`config.mk`:
```
export PLATFORM = ihp-sg13g2
export DESIGN_NAME = twos_comp_seq_divider_flat
export DESIGN_NICKNAME = d
export VERILOG_FILES = /design/src/rtl/twos_comp_seq_divider_pkg.sv /design/src/rtl/twos_comp_seq_divider_if.sv /design/src/rtl/twos_comp_seq_divider_nr_addsub_step.sv /design/src/rtl/twos_comp_seq_divider.sv /design/src/flat_wrapper.sv
export SDC_FILE = /design/constraint.sdc
export NUM_CORES = 1
export LEC_CHECK = 0
export BUFFER_PORTS_ARGS = -buffer_cell sg13g2_buf_2
export CAP_MARGIN = 10
export CORE_AREA = 25 25 117 120
export CTS_BUF_LIST = sg13g2_buf_4 sg13g2_buf_8 sg13g2_buf_16
export DETAILED_ROUTE_END_ITERATION = 8
export DIE_AREA = 0 0 142 145
export PLACE_DENSITY = 0.67
export SYNTH_ARGS = -nofsm -noshare
export SYNTH_HDL_FRONTEND = slang
export SYNTH_SLANG_ARGS = --single-unit
```
`constraint.sdc`:
```
create_clock -name clk -period 1.43 [get_ports clk]
set_input_delay 0.143 -clock clk [delete_from_list [all_inputs] [get_ports clk]]
set_output_delay 0.143 -clock clk [all_outputs]
set_load 0.05 [all_outputs]
```
`src/rtl/twos_comp_seq_divider_pkg.sv`:
```
`timescale 1ns/1ps
`default_nettype none
// +----------------------------------------------------------------------+
// | Module  : twos_comp_seq_divider_pkg                                  |
// | Purpose : Shared state encodings, default width and sign helpers     |
// |           for the sequential two's complement divider.               |
// | Rev     : 1.0  initial release                                       |
// +----------------------------------------------------------------------+
package twos_comp_seq_divider_pkg;

  localparam int DEFAULT_WIDTH = 4;

  // Helpers work on a wide container; callers zero-extend into it and
  // keep only their own low bits of the result.
  localparam int MAX_W = 64;

  localparam logic [1:0] ENC_IDLE = 2'd0;
  localparam logic [1:0] ENC_RUN  = 2'd1;
  localparam logic [1:0] ENC_FIX  = 2'd2;

  typedef enum logic [1:0] {
    ST_IDLE = ENC_IDLE,
    ST_RUN  = ENC_RUN,
    ST_FIX  = ENC_FIX
  } state_t;

  // Two's complement negation; low bits are correct for any narrower width.
  function automatic logic [MAX_W-1:0] neg_val(input logic [MAX_W-1:0] v);
    return -v;
  endfunction

  // Magnitude of a value whose sign bit is supplied separately by the caller.
  function automatic logic [MAX_W-1:0] abs_val(input logic [MAX_W-1:0] v,
                                               input logic         is_neg);
    return is_neg ? -v : v;
  endfunction

endpackage
`default_nettype wire

```
`src/rtl/twos_comp_seq_divider_if.sv`:
```
`timescale 1ns/1ps
`default_nettype none
// +----------------------------------------------------------------------+
// | Module  : twos_comp_seq_divider_if                                   |
// | Purpose : Start/done request bus of the sequential divider.          |
// | Rev     : 1.0  initial release                                       |
// +----------------------------------------------------------------------+
interface twos_comp_seq_divider_if
  import twos_comp_seq_divider_pkg::*;
#(
  parameter int WIDTH = DEFAULT_WIDTH
);
  logic             start;
  logic [WIDTH-1:0] dividend;
  logic [WIDTH-1:0] divisor;
  logic [WIDTH-1:0] quotient;
  logic [WIDTH-1:0] remainder;
  logic             busy;
  logic             done;
  logic             div_by_zero;
  logic             overflow;

  modport master (
    output start, dividend, divisor,
    input  quotient, remainder, busy, done, div_by_zero, overflow
  );

  modport slave (
    input  start, dividend, divisor,
    output quotient, remainder, busy, done, div_by_zero, overflow
  );
endinterface
`default_nettype wire

```
`src/rtl/twos_comp_seq_divider_nr_addsub_step.sv`:
```
`timescale 1ns/1ps
`default_nettype none
// +----------------------------------------------------------------------+
// | Module  : nr_addsub_step                                             |
// | Purpose : One non-restoring iteration: WIDTH+1-bit add or subtract   |
// |           of the divisor magnitude, plus the resulting quotient bit. |
// | Rev     : 1.0  initial release                                       |
// +----------------------------------------------------------------------+
module nr_addsub_step
  import twos_comp_seq_divider_pkg::*;
#(
  parameter int WIDTH = DEFAULT_WIDTH
) (
  input  wire logic [WIDTH:0]   i_p,     // partial remainder (already shifted)
  input  wire logic [WIDTH-1:0] i_d,     // divisor magnitude
  input  wire logic             i_m,     // 1 = subtract, 0 = add
  output logic      [WIDTH:0]   o_p,
  output logic                  o_qbit
);
  logic [WIDTH:0] w_d_ext;

  assign w_d_ext = {1'b0, i_d};

  // Single adder/subtractor shared by every iteration and the final restore.
  assign o_p    = i_m ? (i_p - w_d_ext) : (i_p + w_d_ext);

  // Non-negative result means the trial step "fit": quotient bit is 1.
  assign o_qbit = ~o_p[WIDTH];

endmodule
`default_nettype wire

```
`src/rtl/twos_comp_seq_divider.sv`:
```
`timescale 1ns/1ps
`default_nettype none
// +----------------------------------------------------------------------+
// | Module  : twos_comp_seq_divider                                      |
// | Purpose : Signed sequential non-restoring divider, WIDTH+2 edges     |
// |           from accepted start to done; truncating quotient,          |
// |           remainder follows the dividend sign.                       |
// | Rev     : 1.0  initial release                                       |
// +----------------------------------------------------------------------+
module twos_comp_seq_divider
  import twos_comp_seq_divider_pkg::*;
#(
  parameter int WIDTH = DEFAULT_WIDTH
) (
  input wire logic                 clk,
  input wire logic                 rst,
  twos_comp_seq_divider_if.slave   bus
);
  localparam int               CW        = $clog2(WIDTH);
  localparam logic [WIDTH-1:0] C_INT_MIN = {1'b1, {(WIDTH-1){1'b0}}};

  state_t           r_state;
  state_t           w_next;
  logic             w_load;
  logic             w_iter;
  logic             w_finish;

  logic [WIDTH:0]   r_p;        // signed partial remainder
  logic [WIDTH-1:0] r_q;        // dividend magnitude shifting out, quotient in
  logic [WIDTH-1:0] r_d;        // divisor magnitude
  logic [WIDTH-1:0] r_dvd;      // raw dividend (sign, div-by-zero remainder)
  logic             r_dvs_neg;
  logic [CW-1:0]    r_cnt;

  logic [WIDTH-1:0] r_quot;
  logic [WIDTH-1:0] r_rem;
  logic             r_done;
  logic             r_dz;
  logic             r_ov;

  logic [WIDTH:0]   w_step_p_in;
  logic             w_step_m;
  logic [WIDTH:0]   w_step_p_out;
  logic             w_step_qbit;

  logic [MAX_W-1:0] w_abs_dvd_ext;
  logic [MAX_W-1:0] w_abs_dvs_ext;
  logic [MAX_W-1:0] w_q_neg_ext;
  logic [MAX_W-1:0] w_r_neg_ext;
  logic [WIDTH-1:0] w_rem_mag;
  logic [WIDTH-1:0] w_quot_fix;
  logic [WIDTH-1:0] w_rem_fix;
  logic             w_dvd_neg;
  logic             w_dz;
  logic             w_ov;
  logic             w_unused;

  // State register; reset aborts any operation in flight.
  always_ff @(posedge clk or posedge rst) begin
    if (rst) r_state <= ST_IDLE;
    else     r_state <= w_next;
  end

  // Next-state and datapath control strobes.
  always_comb begin
    w_next   = r_state;
    w_load   = 1'b0;
    w_iter   = 1'b0;
    w_finish = 1'b0;
    case (r_state)
      ST_IDLE: begin
        if (bus.start) begin
          w_load = 1'b1;
          w_next = ST_RUN;
        end
      end
      ST_RUN: begin
        w_iter = 1'b1;
        if (r_cnt == '0) w_next = ST_FIX;
      end
      ST_FIX: begin
        w_finish = 1'b1;
        w_next   = ST_IDLE;
      end
      default: w_next = ST_IDLE;
    endcase
  end

  // Operand magnitudes captured at start.
  assign w_abs_dvd_ext = abs_val(MAX_W'(bus.dividend), bus.dividend[WIDTH-1]);
  assign w_abs_dvs_ext = abs_val(MAX_W'(bus.divisor),  bus.divisor[WIDTH-1]);

  // In RUN the step sees {P,Q} shifted left and the mode follows the sign of
  // P; in FIX the same step is reused as a plain add to restore a negative P.
  assign w_step_p_in = (r_state == ST_FIX) ? r_p  : {r_p[WIDTH-1:0], r_q[WIDTH-1]};
  assign w_step_m    = (r_state == ST_FIX) ? 1'b0 : ~r_p[WIDTH];

  nr_addsub_step #(
    .WIDTH (WIDTH)
  ) u_step (
    .i_p    (w_step_p_in),
    .i_d    (r_d),
    .i_m    (w_step_m),
    .o_p    (w_step_p_out),
    .o_qbit (w_step_qbit)
  );

  // Restored remainder is in [0, |divisor|) and so fits in WIDTH bits.
  assign w_rem_mag   = r_p[WIDTH] ? w_step_p_out[WIDTH-1:0] : r_p[WIDTH-1:0];
  assign w_q_neg_ext = neg_val(MAX_W'(r_q));
  assign w_r_neg_ext = neg_val(MAX_W'(w_rem_mag));
  assign w_dvd_neg   = r_dvd[WIDTH-1];

  assign w_quot_fix  = (w_dvd_neg ^ r_dvs_neg) ? w_q_neg_ext[WIDTH-1:0] : r_q;
  assign w_rem_fix   = w_dvd_neg ? w_r_neg_ext[WIDTH-1:0] : w_rem_mag;

  // Status: zero divisor, and the single quotient that does not fit (MIN / -1).
  assign w_dz = (r_d == '0);
  assign w_ov = r_dvs_neg && (r_d == WIDTH'(1)) && (r_dvd == C_INT_MIN);

  // Iteration datapath: load on accept, shift/step once per RUN cycle.
  always_ff @(posedge clk or posedge rst) begin
    if (rst) begin
      r_p       <= '0;
      r_q       <= '0;
      r_d       <= '0;
      r_dvd     <= '0;
      r_dvs_neg <= 1'b0;
      r_cnt     <= '0;
    end else if (w_load) begin
      r_p       <= '0;
      r_q       <= w_abs_dvd_ext[WIDTH-1:0];
      r_d       <= w_abs_dvs_ext[WIDTH-1:0];
      r_dvd     <= bus.dividend;
      r_dvs_neg <= bus.divisor[WIDTH-1];
      r_cnt     <= CW'(WIDTH-1);
    end else if (w_iter) begin
      r_p       <= w_step_p_out;
      r_q       <= {r_q[WIDTH-2:0], w_step_qbit};
      r_cnt     <= r_cnt - CW'(1);
    end
  end

  // Result registers: updated only on completion, held until the next one.
  always_ff @(posedge clk or posedge rst) begin
    if (rst) begin
      r_quot <= '0;
      r_rem  <= '0;
      r_done <= 1'b0;
      r_dz   <= 1'b0;
      r_ov   <= 1'b0;
    end else begin
      r_done <= w_finish;
      if (w_finish) begin
        r_quot <= w_dz ? '1    : w_quot_fix;
        r_rem  <= w_dz ? r_dvd : w_rem_fix;
        r_dz   <= w_dz;
        r_ov   <= w_ov;
      end
    end
  end

  assign bus.quotient    = r_quot;
  assign bus.remainder   = r_rem;
  assign bus.busy        = (r_state != ST_IDLE);
  assign bus.done        = r_done;
  assign bus.div_by_zero = r_dz;
  assign bus.overflow    = r_ov;

  // Upper bits of the wide helper results carry no information here.
  assign w_unused = ^{w_abs_dvd_ext[MAX_W-1:WIDTH], w_abs_dvs_ext[MAX_W-1:WIDTH],
                      w_q_neg_ext[MAX_W-1:WIDTH],   w_r_neg_ext[MAX_W-1:WIDTH]};

endmodule
`default_nettype wire
```
`src/flat_wrapper.sv`:
```
// flat-port wrapper written by rule: the top's interface ports become plain ports
module twos_comp_seq_divider_flat import twos_comp_seq_divider_pkg::*;
#(
  parameter int WIDTH = DEFAULT_WIDTH
)
  (clk, rst, bus_start, bus_dividend, bus_divisor, bus_quotient, bus_remainder, bus_busy, bus_done, bus_div_by_zero, bus_overflow);
  twos_comp_seq_divider_if #(.WIDTH(WIDTH)) bus_i ();
  input wire logic clk;
  input wire logic rst;
  input wire logic [$bits(bus_i.start)-1:0] bus_start;
  input wire logic [$bits(bus_i.dividend)-1:0] bus_dividend;
  input wire logic [$bits(bus_i.divisor)-1:0] bus_divisor;
  output wire logic [$bits(bus_i.quotient)-1:0] bus_quotient;
  output wire logic [$bits(bus_i.remainder)-1:0] bus_remainder;
  output wire logic [$bits(bus_i.busy)-1:0] bus_busy;
  output wire logic [$bits(bus_i.done)-1:0] bus_done;
  output wire logic [$bits(bus_i.div_by_zero)-1:0] bus_div_by_zero;
  output wire logic [$bits(bus_i.overflow)-1:0] bus_overflow;
  assign bus_i.start = bus_start;
  assign bus_i.dividend = bus_dividend;
  assign bus_i.divisor = bus_divisor;
  assign bus_quotient = bus_i.quotient;
  assign bus_remainder = bus_i.remainder;
  assign bus_busy = bus_i.busy;
  assign bus_done = bus_i.done;
  assign bus_div_by_zero = bus_i.div_by_zero;
  assign bus_overflow = bus_i.overflow;
  twos_comp_seq_divider #(.WIDTH(WIDTH)) u_core (.clk(clk), .rst(rst), .bus(bus_i));
endmodule
```
==> results.tsv, run 1 <==
metric	value	unit
Slew @ Worst Pin	231	ps
Fin Hold WS	112	ps
Worst-Skew Late Latency	220	ps
share of cells above drive strength 1	14.1	%
area occupied by registers	1620	sq um
Syn Nets	256	
area of the multi-input gates	1900	sq um
failing checks	negative setup slack	
RSZ-0062 raised after global routing	yes	
nets	339	
Switching Power	2000	uW
RR Endpoint	u_core.bus.remainder[3]	
Peak VDD IR	6.99	mV
Final Wtd Congestion	0.476	
via count	1919	
skew final	3.01	ps
Metal2 WL	3730	um
number of DRC markers in iteration 0	123	
RR Startpoint	u_core.r_state[0]	
Fmax	666	MHz
Num CTS Buffers	9	
clk root buf	buf_4	
IO Count	23	
worst hold path class	in -> reg	
relative slew slack	90.8	%
global-route wire length before repair	11600	um
Filler cells	492	
DR WL/cell	20.9	um
largest net degree at the start of global routing	9	
number of global-route vias before repair	1956	
Yosys reg bits	33	
Sink Count	33	
Clk network pwr share	8.5	%
DPL Wire Length	5680	um
Well Taps	0	
Post-Route WL	6980	um
Final Max Slew Viols	0	
CTS Buffer Depth	2	
total grt overflow	0	
Netlist cell types	30	
Comb power frac	52.0	%
vias per inst	5.76	
die height	145	um
ANT nets after route	0	
# rows	24	
WL Metal4	237	um
mapped cell area	3720	sq um
PD cells	1200	nW/um^2
Synth Area per Inst	15.2	sq um
Tcrit/Tclk final	105	%
worst hold path stage count	3	
Die Span X	142	um
Synth area leader	dfrbpq_1	
top cells by area, synth	dfrbpq_1 (43%), o21ai_1 (8.5%), nand2_1 (4.5%)	
Initial Util	45.0	%
CTS Hold Bufs	0	
DR pass1 iterations	4	
DRC viols	0	
worst setup margin	-72.1	ps
minimum clock period	1500	ps
crit end category	register	
Die ar.	20600	sq um
I/O Buffers	22	
Seq pwr share	39.5	%
max-fanout violation count	0	
critical path arrival	1600	ps
hold path startpoint	bus_divisor[0]	
sequential element share of the synthesized area	43.5	%
R2R depth	9	
H-tree level count	3	
core area	8270	sq um
CTS clk-pin slew, worst paths	40	ps
CTS tree	built	
Worst Path Required	1530	ps
Sw Share	37.5	%
final setup fails	5	
area delta synth->final	19.7	%
initial antenna violation count	0	
WL Metal3	3010	um
MaxCap Viol Count	0	
gr usage total	4.96	%
Worst Setup Start Kind	register	
CP Max Fanout	6	
setup slack on the worst flop-to-flop path	-70	ps
crit path kind	reg -> reg	
Pint	3340	uW
YS warnings	1	
cell leakage power	0.258	uW
synthesized instance count	245	
status	complete, but fails checks	
# diodes	0	
hold-critical path endpoint	u_core.r_d[0]	
setup_tns	-197	ps
Final Hold Fails	0	
Yosys top cell area share	43.5	%
==> worst max path at each step <==
stage,startpoint,endpoint,slack (ps),cells past startpoint
after floorplan,u_core.r_state[1],u_core.bus.remainder[3],-30,10
after global placement,u_core.r_state[0],u_core.bus.remainder[3],-20,9
after detailed placement,u_core.r_state[0],u_core.bus.remainder[3],-80,9
after CTS,u_core.r_state[0],u_core.bus.remainder[3],-80,9
after global routing,u_core.r_state[0],u_core.bus.remainder[3],-210,9
final,u_core.r_state[0],u_core.bus.remainder[3],-70,9
==> sequential cells by signal, summed over array words and instances, names as in the netlist <==
| register | flops |
|---|---|
| u_core.r_p | 5 |
| u_core.bus.quotient | 4 |
| u_core.bus.remainder | 4 |
| u_core.r_d | 4 |
| u_core.r_dvd | 4 |
| u_core.r_q | 4 |
| u_core.r_cnt | 2 |
| u_core.r_state | 2 |
| u_core.bus.div_by_zero | 1 |
| u_core.bus.done | 1 |
| u_core.bus.overflow | 1 |
| u_core.r_dvs_neg | 1 |
==> cells in the mapped netlist <==
| library cell | n |
|---|---|
| xor2_1 | 8 |
| nand3_1 | 6 |
| nor3_1 | 5 |
| buf_8 | 2 |
| nand2b_1 | 3 |
| a22oi_1 | 12 |
| nand2b_2 | 1 |
| or2_1 | 4 |
| and2_1 | 8 |
| nor4_2 | 1 |
| a21oi_1 | 10 |
| o21ai_1 | 35 |
| nand2_1 | 23 |
| dfrbpq_1 | 33 |
| or4_1 | 2 |
| mux2_1 | 9 |
| and3_1 | 2 |
| a221oi_1 | 4 |
| nor4_1 | 5 |
| inv_1 | 19 |
| inv_4 | 1 |
| nor2_1 | 20 |
| nor2b_1 | 4 |
| nand3b_1 | 1 |
| or3_1 | 1 |
| xnor2_1 | 10 |
| a21o_1 | 6 |
| nor3_2 | 1 |
| buf_1 | 8 |
| and4_1 | 1 |
==> through the flow <==
| step | cell area, sq um | std cells | worst slack [ps] | total power (uW) | util [%] |
|---|---|---|---|---|---|
| finish | 4450 | 333 | -72.1 | 5340 | 53.8 |
| global route | 4450 | 333 | -213 | 5790 | 53.8 |
| CTS | 4450 | 333 | -78.7 | 5390 | 53.8 |
| detailed placement | 4240 | 314 | -77.9 | 4850 | 51.2 |
| global placement | 4240 | 314 | -17.4 | 4800 | 51.2 |
| floorplan | 3720 | 245 | -34.8 | 3980 | - |
==> logic make-up (layout without fill, tap and decap cells) <==
family | Yosys count | count (layout) | synth area share (%)
simple gates | 88 | 88 | 21.1
compound gates | 67 | 67 | 18.1
flops | 33 | 33 | 43.5
buf+inv | 30 | 118 | 5.90
xor+xnor | 18 | 18 | 7.03
mux | 9 | 9 | 4.39
==> area by class of cell <==
cell class | count | area share [%]
Sequential cell | 33 | 36.3
Clock buffer | 9 | 2.93
Timing Repair Buffer | 82 | 14.5
Inverter | 20 | 2.61
Multi-Input combinational cell | 182 | 42.7
Clock inverter | 7 | 0.856
==> worst max-delay path: stages (launching register included) <==
cell and delay [ps]:
dfrbpq_2 190, nand2b_2 100, inv_4 40, o21ai_1 100
xnor2_1 170, xnor2_1 170, mux2_1 230, or4_1 180
nor4_2 90, or4_1 110
==> repair_timing <==
action	4_1_cts	5_1_grt
resized for setup	5	1
pin swaps	9	9
endpoints found under the setup margin	5	7
setup buffers	3	2
==> power by group through the flow <==
stage | Clock (uW) | Combinational, uW | Sequential (uW)
after floorplan | 0 | 1730 | 2240
final | 455 | 2780 | 2110
after global placement | 0 | 2680 | 2130
after detailed placement | 0 | 2710 | 2140
after global routing | 519 | 3110 | 2160
after CTS | 472 | 2800 | 2120
==> cells in the final DEF (no fill, tap or decap), drive strengths merged <==
| cell type | instances |
|---|---|
| or3 | 1 |
| xnor2 | 10 |
| mux2 | 9 |
| nor3 | 6 |
| nand2b | 4 |
| dfrbpq | 33 |
| buf | 91 |
| nor2 | 20 |
| or2 | 4 |
| nor4 | 6 |
| inv | 27 |
| and4 | 1 |
| xor2 | 8 |
| a221oi | 4 |
| o21ai | 35 |
| a21oi | 10 |
| and3 | 2 |
| or4 | 2 |
| nand3b | 1 |
| a21o | 6 |
| nand3 | 6 |
| nor2b | 4 |
| nand2 | 23 |
| a22oi | 12 |
| and2 | 8 |
==> routing by layer <==
| layer | global-route usage [%] | up-vias | part of all wire [%] |
|---|---|---|---|
| Metal1 | - | 1047 | - |
| Metal2 | 12.6 | 824 | 53 |
| Metal3 | 7.51 | 48 | 43 |
| Metal4 | 0.286 | 0 | 3.4 |
| Metal5 | 0 | - | 0 |
Note: power is estimated with default switching activity, not from simulation.
==> inputs of run 2 (changes only) <==
- CTS_BUF_LIST: sg13g2_buf_4 sg13g2_buf_8 sg13g2_buf_16 -> sg13g2_buf_8 sg13g2_buf_16
==> run 2 against run 1 <==
The run still ends with negative setup slack unresolved. Utilization up 0.99 points. Clock power rose by 60%. Critical path type unchanged. Non-clock buffer count did not move. Register-to-register slack about the same.
==> results.tsv, run 2 (synthesis results as in run 1) <==
metric	value	unit	change
status	complete, but fails checks		
failing checks	negative setup slack		
skew final	1.29	ps	-1.72 ps
gr usage total	4.98	%	+0.015 points
max reg flops	5		unchanged
Sink Count	33		unchanged
critical path arrival	1550	ps	-50 ps
crit path kind	reg -> reg		
WL Metal4	204	um	-14%
Slew @ Worst Pin	233	ps	+2.70 ps
IO Count	23		unchanged
Post-Route WL	6990	um	+0.20%
number of global-route vias before repair	1958		+0.10%
CTS tree	built		
via count	1890		-1.5%
CTS Buffer Depth	2		unchanged
Area after DPL	4240	sq um	unchanged
CTS clk-pin slew, worst paths	30	ps	about the same
CTS Hold Bufs	0		unchanged
Well Taps	0		unchanged
Worst Path Required	1480	ps	-50 ps
cell leakage power	0.255	uW	-1.1%
clk root buf	buf_8		
RSZ-0062 raised after global routing	yes		
DR WL/cell	21.0	um	+0.20%
total grt overflow	0		unchanged
max-fanout violation count	0		unchanged
Num CTS Buffers	9		unchanged
crit end category	register		
Fmax	669	MHz	+0.43%
Metal2 WL	3800	um	+2.0%
Most flops, register	u_core.r_p		
Worst-Skew Late Latency	170	ps	-50 ps
die height	145	um	unchanged
global-route wire length before repair	11600	um	-0.13%
CP Max Fanout	6		unchanged
largest net degree at the start of global routing	9		unchanged
ANT nets after route	0		unchanged
core area	8270	sq um	unchanged
Die Span X	142	um	unchanged
# rows	24		unchanged
MaxCap Viol Count	0		unchanged
most frequent cells in the layout	buf_1 (54), o21ai_1 (35), dfrbpq_1 (32)		
Die ar.	20600	sq um	unchanged
share of cells above drive strength 1	14.1	%	unchanged
CP peak stage delay	230	ps	about the same
nets	339		unchanged
CP Cell Sequence	nand2b_2, inv_4, o21ai_1, xnor2_1, xnor2_1, mux2_1, or4_1, nor4_2, or4_1		
worst setup margin	-65.6	ps	+6.40 ps
initial antenna violation count	0		unchanged
worst hold path class	in -> reg		
minimum clock period	1500	ps	-6.40 ps
Final Hold Fails	0		unchanged
WL Metal3	2980	um	-1.0%
CP max stage cell	mux2_1		
I/O Buffers	22		unchanged
final std cells w/o fill	333		unchanged
Final Max Slew Viols	0		unchanged
DR pass1 iterations	4		unchanged
final setup fails	5		unchanged
vias per inst	5.68		-1.5%
# diodes	0		unchanged
DPL Wire Length	5680	um	unchanged
commonest non-fill, non-tap cell in the layout	buf_1		
Placed Instances	314		unchanged
Worst Setup Start Kind	register		
area delta synth->final	21.9	%	
H-tree level count	3		unchanged
Tcrit/Tclk final	105	%	-0.45 points
Initial Util	45.0	%	unchanged
Peak VDD IR	6.98	mV	-0.12%
Post-Layout Inst Area	4530	sq um	+1.8%
Final Wtd Congestion	0.476		unchanged
PD cells	1240	nW/um^2	+3.3%
DRC viols	0		unchanged
relative slew slack	90.7	%	-0.11 points
number of DRC markers in iteration 0	119		-3.3%
==> run 2: cell types whose count changed in the layout (fill, tap and decap cells not counted) <==
| cell | change |
|---|---|
| buf_4 | -9 |
| buf_8 | +9 |
==> run 2: final cells by class <==
type | count | area [sq um]
inverter | 20 | 116
sequential | 33 | 1620
clock buffer | 9 | 212
multi-input combinational | 182 | 1900
timing repair buffer | 82 | 646
clock inverter | 7 | 38.1
fill | 487 | 3740
==> run 2: timing repair <==
| action | CTS | global route |
|---|---|---|
| gates resized for setup | 4 | 2 |
| pin swaps | 9 | 11 |
| setup buffers | 3 | 2 |
| endpoints found under the setup margin | 5 | 7 |
==> run 2: worst paths after layout <==
path / from / to / slack [ps] / cells after the start
max: u_core.r_state[0] / u_core.bus.remainder[3] / -70 / 9
min: bus_divisor[0] / u_core.r_d[0] / 160 / 3
max reg2reg: u_core.r_state[0] / u_core.bus.remainder[3] / -70 / 9
min reg2reg: u_core.bus.remainder[0] / u_core.bus.remainder[0] / 280 / 2
max in group asynchronous: rst / u_core.r_d[3] / 770 / 4
min in group asynchronous: rst / u_core.bus.quotient[0] / 220 / 2
==> run 2: stage by stage <==
stage / hold WS (ps) / worst slack (ps) / total power [uW] / TNS (ps) / utilization [%]
after global placement: 270 / -17.4 / 4800 / -17.4 / 51.2
after floorplan: 239 / -34.8 / 3980 / -34.8 / -
after CTS: 152 / -69.9 / 5650 / -169 / 54.7
after detailed placement: 276 / -77.9 / 4850 / -203 / 51.2
final: 163 / -65.6 / 5620 / -155 / 54.8
after global routing: 163 / -202 / 6070 / -988 / 54.8
==> run 2: where the power goes <==
group	internal, uW	switching [uW]
sequential	1860	259
clock	475	252
combinational	1240	1530
total	3580	2040
==> run 2: critical path, delay by kind of cell (launching register included) <==
kind | cells | cell delay [ps]
buffers and inverters | 1 | 40
flip-flops | 1 | 180
multiplexers | 1 | 230
AO/OA/AOI/OAI | 1 | 100
AND/OR/NAND/NOR | 4 | 480
XOR/XNOR | 2 | 340
==> run 2: per-layer routing <==
metal | vias to the layer above | share of wire, % | global-route usage [%]
Metal5 | - | 0 | 0
Metal4 | 0 | 2.9 | 0.286
Metal3 | 36 | 43 | 7.57
Metal2 | 809 | 54 | 12.6
Metal1 | 1045 | - | -
